`config.mk`:
```
export PLATFORM = asap7
export DESIGN_NAME = gpo_flat
export DESIGN_NICKNAME = d
export VERILOG_FILES = /design/src/rtl/gpo_if.sv /design/src/rtl/gpo.sv /design/src/flat_wrapper.sv
export SDC_FILE = /design/constraint.sdc
export NUM_CORES = 1
export LEC_CHECK = 0
export ABC_CLOCK_PERIOD_IN_PS = 350
export BUFFER_PORTS_ARGS = -buffer_cell BUFx2_ASAP7_75t_R
export CORE_ASPECT_RATIO = 0.7
export CORE_UTILIZATION = 35
export CORNER = BC
export DETAILED_ROUTE_END_ITERATION = 10
export PLACE_DENSITY_LB_ADDON = 0.05
export SLEW_MARGIN = 0
export SYNTH_ARGS = -nofsm -noshare
export SYNTH_HDL_FRONTEND = slang
export SYNTH_SLANG_ARGS = --single-unit
```
`constraint.sdc`:
```
# times in ps, capacitances in fF
create_clock -name clk -period 350 [get_ports clk]
set_input_delay 17.5 -clock clk [delete_from_list [all_inputs] [get_ports clk]]
set_output_delay 17.5 -clock clk [all_outputs]
set_load 1 [all_outputs]
```
`src/rtl/gpo_if.sv`:
```
// CSR bus bundle shared by the bus master and the gpo slave.
// csr_we is a single-cycle strobe that the slave always accepts (implicit ready); csr_do is valid one cycle after csr_a.
interface gpo_if;
  logic [4:0] csr_a;
  logic [7:0] csr_di;
  logic       csr_we;
  logic [7:0] csr_do;

  modport master (
    output csr_a,
    output csr_di,
    output csr_we,
    input  csr_do
  );

  modport slave (
    input  csr_a,
    input  csr_di,
    input  csr_we,
    output csr_do
  );
endinterface

```
`src/rtl/gpo.sv`:
```
// General-purpose outputs: static level register plus timed self-clearing pulses
// that invert the level of selected outputs for DURATION*PRESCALE clk cycles.
module gpo #(
  parameter logic [4:0] BASE_ADDR = 5'd0,
  parameter int         NUM_GPIOS = 8,
  parameter int         PRESCALE  = 32,
  parameter logic [7:0] OUT_RESET = 8'h00
) (
  input  logic                 clk,
  input  logic                 rst_n,
  gpo_if.slave                 csr,
  output logic [NUM_GPIOS-1:0] out,
  output logic                 dbg_state
);

  localparam int         PW         = (PRESCALE > 1) ? $clog2(PRESCALE) : 1;
  localparam logic [PW-1:0] PRESC_MAX = PW'(PRESCALE - 1);
  localparam logic [4:0] PULSE_ADDR = BASE_ADDR + 5'd1;
  localparam logic [4:0] DUR_ADDR   = BASE_ADDR + 5'd2;

  typedef enum logic {IDLE = 1'b0, BUSY = 1'b1} state_e;

  state_e                 state, state_n;
  logic [NUM_GPIOS-1:0]   out_reg, out_reg_n;
  logic [NUM_GPIOS-1:0]   pulse_act, pulse_n;
  logic [7:0]             duration, duration_n;
  logic [PW-1:0]          presc, presc_n;
  logic [7:0]             ticks, ticks_n;
  logic [7:0]             rd_data;

  logic                   wr_out, wr_pulse, wr_dur;
  logic [NUM_GPIOS-1:0]   wr_bits;
  logic                   start, wrap, expire;

  assign wr_out   = csr.csr_we && (csr.csr_a == BASE_ADDR);
  assign wr_pulse = csr.csr_we && (csr.csr_a == PULSE_ADDR);
  assign wr_dur   = csr.csr_we && (csr.csr_a == DUR_ADDR);
  assign wr_bits  = csr.csr_di[NUM_GPIOS-1:0];

  // A start needs both nonzero bits and a nonzero duration; it outranks expiry.
  assign start  = wr_pulse && (|wr_bits) && (duration != 8'd0);
  assign wrap   = (state == BUSY) && (presc == PRESC_MAX);
  assign expire = wrap && (ticks == 8'd1);

  always_comb begin
    out_reg_n  = wr_out ? wr_bits : out_reg;
    duration_n = wr_dur ? csr.csr_di : duration;
    state_n    = state;
    pulse_n    = pulse_act;
    presc_n    = presc;
    ticks_n    = ticks;
    if (start) begin
      state_n = BUSY;
      pulse_n = pulse_act | wr_bits;
      presc_n = '0;
      ticks_n = duration;
    end else if (state == BUSY) begin
      if (expire) begin
        state_n = IDLE;
        pulse_n = '0;
        presc_n = '0;
        ticks_n = 8'd0;
      end else if (wrap) begin
        presc_n = '0;
        ticks_n = ticks - 8'd1;
      end else begin
        presc_n = presc + PW'(1);
      end
    end else begin
      pulse_n = '0;
      presc_n = '0;
      ticks_n = 8'd0;
    end
  end

  // Read mux sees the pre-write register values, so read-after-write returns old data.
  always_comb begin
    rd_data = 8'h00;
    if (csr.csr_a == BASE_ADDR) begin
      rd_data[NUM_GPIOS-1:0] = out_reg;
    end else if (csr.csr_a == PULSE_ADDR) begin
      rd_data[NUM_GPIOS-1:0] = pulse_act;
    end else if (csr.csr_a == DUR_ADDR) begin
      rd_data = duration;
    end
  end

  always_ff @(posedge clk or negedge rst_n) begin
    if (!rst_n) begin
      state      <= IDLE;
      out_reg    <= OUT_RESET[NUM_GPIOS-1:0];
      pulse_act  <= '0;
      duration   <= 8'h00;
      presc      <= '0;
      ticks      <= 8'd0;
      out        <= OUT_RESET[NUM_GPIOS-1:0];
      csr.csr_do <= 8'h00;
    end else begin
      state      <= state_n;
      out_reg    <= out_reg_n;
      pulse_act  <= pulse_n;
      duration   <= duration_n;
      presc      <= presc_n;
      ticks      <= ticks_n;
      out        <= out_reg_n ^ pulse_n;
      csr.csr_do <= rd_data;
    end
  end

  assign dbg_state = state;

endmodule

```
`src/flat_wrapper.sv`:
```
// flat-port wrapper written by rule: the top's interface ports become plain ports
module gpo_flat 
#(
  parameter logic [4:0] BASE_ADDR = 5'd0,
  parameter int         NUM_GPIOS = 8,
  parameter int         PRESCALE  = 32,
  parameter logic [7:0] OUT_RESET = 8'h00
)
  (clk, rst_n, out, dbg_state, csr_csr_a, csr_csr_di, csr_csr_we, csr_csr_do);
  gpo_if csr_i ();
  input  logic clk;
  input  logic rst_n;
  output logic [NUM_GPIOS-1:0] out;
  output logic dbg_state;
  input wire logic [$bits(csr_i.csr_a)-1:0] csr_csr_a;
  input wire logic [$bits(csr_i.csr_di)-1:0] csr_csr_di;
  input wire logic [$bits(csr_i.csr_we)-1:0] csr_csr_we;
  output wire logic [$bits(csr_i.csr_do)-1:0] csr_csr_do;
  assign csr_i.csr_a = csr_csr_a;
  assign csr_i.csr_di = csr_csr_di;
  assign csr_i.csr_we = csr_csr_we;
  assign csr_csr_do = csr_i.csr_do;
  gpo #(.BASE_ADDR(BASE_ADDR), .NUM_GPIOS(NUM_GPIOS), .PRESCALE(PRESCALE), .OUT_RESET(OUT_RESET)) u_core (.clk(clk), .rst_n(rst_n), .csr(csr_i), .out(out), .dbg_state(dbg_state));
endmodule
```
---- Word level (Yosys, flattened, before mapping) ----
Cells that the tools add are included.
word-level totals
  output and inout port bits .............. 17
  input port bits ......................... 16
  logic and storage cells ................. 45
  bits in registers ....................... 54
operators by class
  bitwise logic cells ..................... 2
  add/sub/neg operators ................... 2
  mux-type cells .......................... 18
  reductions and logical operators ........ 10
  equality and inequality tests ........... 5
operators with widths
  operator                                             count
  2-to-1 mux 8 bit                                     11
  2-to-1 mux 5 bit                                     4
  equality test 8 x 1 -> 1 bit, second input constant  1
  bitwise OR 8 bit                                     1
  nonzero test 8 bit                                   1
  OR reduction 8 bit                                   1
  subtractor 8 x 1 -> 8 bit, second input constant     1
  bitwise XOR 8 bit                                    1
  logical AND 1 bit                                    7
  adder 5 x 1 -> 5 bit, second input constant          1
  equality test 5 x 1 -> 1 bit, second input constant  1
  equality test 5 x 2 -> 1 bit, second input constant  1
  equality test 5 bit, second input constant           1
  logical NOT 5 bit                                    1
  inequality test 4 bit, second input constant         1
  2-to-1 mux 1 bit                                     3

---- Depth between registers and ports, before layout ----
  depth in word-level cells ............... 7
  mapped depth ............................ 9

---- Least setup slack after synthesis ----
OpenSTA, ideal clock, no wires.
  path type ............................... reg2reg
  from .................................... register u_core.presc[0]
  to ...................................... register u_core.out[3]
  path slack .............................. 94.4 ps
  buffers on the path ..................... 4
  data arrival time ....................... 240.2 ps
  period minus slack after synthesis ...... 255.6 ps
  data required time ...................... 334.5 ps
  stages on the path, launching flop included .. 10
  library setup time ...................... 15.5 ps
  cell sequence ........................... DFFASRHQNx1 > OR5x1 > BUFx3 > OR5x1 > BUFx6f > AO32x1 > BUFx6f > BUFx12f > AO22x1 > AOI221x1
on the way
  word-level cells in the longest chain between the ends .. 7
ends and longest elaborated chain
  item                    RTL line    RTL
  start, declared         gpo.sv:27   logic [PW-1:0] presc, presc_n;
  start signal, assigned  gpo.sv:103  presc <= presc_n;
  equality test 5 bit     gpo.sv:42   assign wrap = (state == BUSY) && (presc == PRESC_MAX);
  logical AND 1 bit       gpo.sv:42
  logical AND 1 bit       gpo.sv:43   assign expire = wrap && (ticks == 8'd1);
  2-to-1 mux 8 bit        gpo.sv:58   if (expire) begin
  2-to-1 mux 8 bit        gpo.sv:57   end else if (state == BUSY) begin
  2-to-1 mux 8 bit        gpo.sv:52   if (start) begin
  bitwise XOR 8 bit       gpo.sv:105  out <= out_reg_n ^ pulse_n;
  end signal, assigned    gpo.sv:96   out <= OUT_RESET[NUM_GPIOS-1:0];
  end signal, assigned    gpo.sv:105
  end, declared           gpo.sv:12   output logic [NUM_GPIOS-1:0] out,
Every way passes these cells.
A chain may end at the register's enable or synchronous reset.

---- Worst setup path after layout ----
  from .................................... register u_core.presc[0]
  to ...................................... register u_core.out[1]
Same word-level chain as after synthesis.

==> out/qor.txt <==
HP Class -> primary input to register
Max IR drop VDD -> 2580 µV
ys flop type -> DFFASRHQNx1
DR pass1 iterations -> 4
CP startpoint kind -> register
Critical Path Sink Type -> register
final setup fails -> 0
CP Cell Sequence -> OR5x1 > OR5x1 > AO32x1 > BUFx3 > AO22x1 > AOI221x1
# placed instances -> 433
number of distinct library cells after synthesis -> 33
setup clock skew after layout -> 4.03 ps
DR vias/cell -> 7.10
total gr overflow -> 0
Ys Warns -> 1
cts repair resizes -> 0
FF+latch count, synth -> 54
Internal -> 349 µW
Area Growth Syn to Fin -> 15.9%
final period utilization -> 82.5%
drt initial violations -> 98
Die Ht -> 11.4 µm
crit-path most repeated cell -> OR5x1
fraction of layout instances using a drive strength above 1 -> 26.5%
H-tree Lvls -> 2
Worst-Skew Late Latency -> 46 ps
PortBufs -> 32
Core ar. -> 123 µm²
Slew Limit Fails -> 0
Total Wirelength -> 1020 µm
DR vias -> 3190
Fin Setup TNS -> 0 ps
max reg flops -> 16
Antenna diodes -> 0
Final ANT Viol Nets -> 0
worst setup path endpoint -> u_core.out[1]
RSZ-0062 raised after global routing -> no
RR Endpoint -> u_core.out[1]
gpl congestion -> 0.569
Die Wd -> 15.5 µm
Worst-path clk slew -> 24 ps
root buf cell -> BUFx4
f_max -> 3460 MHz
Synth Instances -> 289
sequential cell area -> 20.5 µm²
largest net degree at the start of global routing -> 55
Slew HR -> 35.6%
Avg WL per Cell -> 2.27 µm
CP max stage delay -> 57 ps
switching share of power -> 36.3%
Pwr Density -> 10600 nW/µm²
Comb power frac -> 29.5%
crit path kind -> register to register
multi-input logic area -> 20.3 µm²
CP arrival -> 321 ps
layout net count -> 396
Worst R2R Setup Slack -> 61 ps
Worst EP required -> 382 ps
P_leak -> 0.0234 µW
number of cell rows -> 34
Initial Utilization -> 36.1%
min cycle time layout -> 289 ps
P_sw -> 199 µW
FF-to-FF Start -> u_core.presc[0]
global-route wire length before repair -> 1590 µm
I/O Pins -> 33
Fillers -> 642
max-cap violations -> 0
Synth Cell Area -> 44.6 µm²
CP max FO -> 15
number of global-route vias before repair -> 2890
Seq/Total Area, Yosys -> 45.9%
most frequent cells in the layout -> 54 x DFFASRHQNx1, 54 x TIEHIx1, 50 x INVx1
Clock Power Share -> 24.5%
critical path's slowest cell -> DFFASRHQNx1
die area -> 177 µm²
Worst-Margin Slew -> 206 ps
Register-to-Register Path Depth -> 6
non-filler instance count after layout -> 449
hold_ws -> 1.60 ps
gr usage total -> 7.07%
DRC viols -> 0
outcome -> complete, no violations
register share of total power -> 45.9%
Hold Violations, Final -> 0
clk buf depth -> 2
Pwr Total -> 549 µW
Avg Inst Size Synth -> 0.154 µm²
Setup crit start -> u_core.presc[0]
clk sinks -> 54
Num CTS Buffers -> 5
ys async rst share -> 100%
CTS tree -> done
post-DP HPWL -> 703 µm
worst min-delay path by stage:
stage	from	end	cells after the start
after detailed placement	csr_csr_di[7]	u_core.duration[7]	2
final	csr_csr_di[7]	u_core.out_reg[7]	3
after floorplan	rst_n	u_core.csr.csr_do[0]	0
after global placement	csr_csr_di[0]	u_core.out_reg[0]	2
after CTS	csr_csr_di[6]	u_core.duration[6]	3
after global routing	csr_csr_di[6]	u_core.duration[6]	3
per-layer routing:
| layer | track usage (%) | wire length (µm) |
|---|---|---|
| M2 | 18.3 | 454 |
| M3 | 12.8 | 468 |
| M4 | 1.91 | 75 |
| M5 | 1.59 | 23 |
| M6 | 0 | 0 |
| M7 | 0 | 0 |
cell type report:
cell class                 instances  share of cell area, %
sequential                        54                   39.6
multi-input combinational        169                   39.4
timing repair buffer              46                   6.66
tie                               54                   4.57
inverter                          50                   4.23
tap                               68                   3.84
clock buffer                       6                   1.33
clock inverter                     2                  0.367
cells by family (layout without fill, tap and decap cells):
family	after synthesis	after routing	synth area share (%)
flops	54	54	45.9
other cells	1	54	0.0982
compound gates	80	80	24.5
simple gates	81	81	18.3
buf+inv	65	104	8.31
xor+xnor	8	8	2.88
worst max-delay path: cells and delay by family (launching register included):
| family | cells | cell delay [ps] |
|---|---|---|
| simple gates | 2 | 96 |
| flops | 1 | 57 |
| compound gates | 3 | 83 |
| buf+inv | 1 | 35 |
timing repair:
| action | 4_1_cts | 5_1_grt |
|---|---|---|
| setup buffers | 0 | 0 |
| endpoints found under the hold margin | 29 | 0 |
| hold buffers | 8 | 0 |
synthesized netlist by cell type (all sizes together) (4+ instances only):
cell type / n / share of area, %
XOR2: 4 / 1.4
XNOR2: 4 / 1.4
NOR2: 11 / 2.2
BUF: 15 / 3.4
AOI221: 6 / 2.7
AO22: 8 / 2.4
OA222: 8 / 3.1
OR5: 7 / 1.8
AO32: 8 / 2.1
AND3: 10 / 2.0
OA21: 19 / 4.4
AO21: 8 / 1.6
INV: 50 / 4.9
DFFASRHQN: 54 / 46
NAND2: 21 / 4.1
NAND3: 8 / 2.9
OR3: 6 / 1.2
AND4: 10 / 2.3
OAI22: 11 / 3.6
power by group through the flow:
stage          clock, µW  combinational [µW]  sequential, µW
2_1_floorplan          0                 134             250
3_3_place_gp           0                 159             258
3_5_place_dp           0                 160             258
4_1_cts              138                 162             252
5_1_grt              142                 171             255
6_report             135                 162             252
stage by stage:
stage	instance area (µm²)	setup slack, ps	util [%]
floorplan	46.9	94.4	-
global placement	50.2	68.9	40.7
detailed placement	50.2	66.8	40.7
CTS	51.7	63.4	41.8
global route	51.7	53.1	41.8
finish	51.7	61.1	41.8
Note: power is estimated with default switching activity, not from simulation.
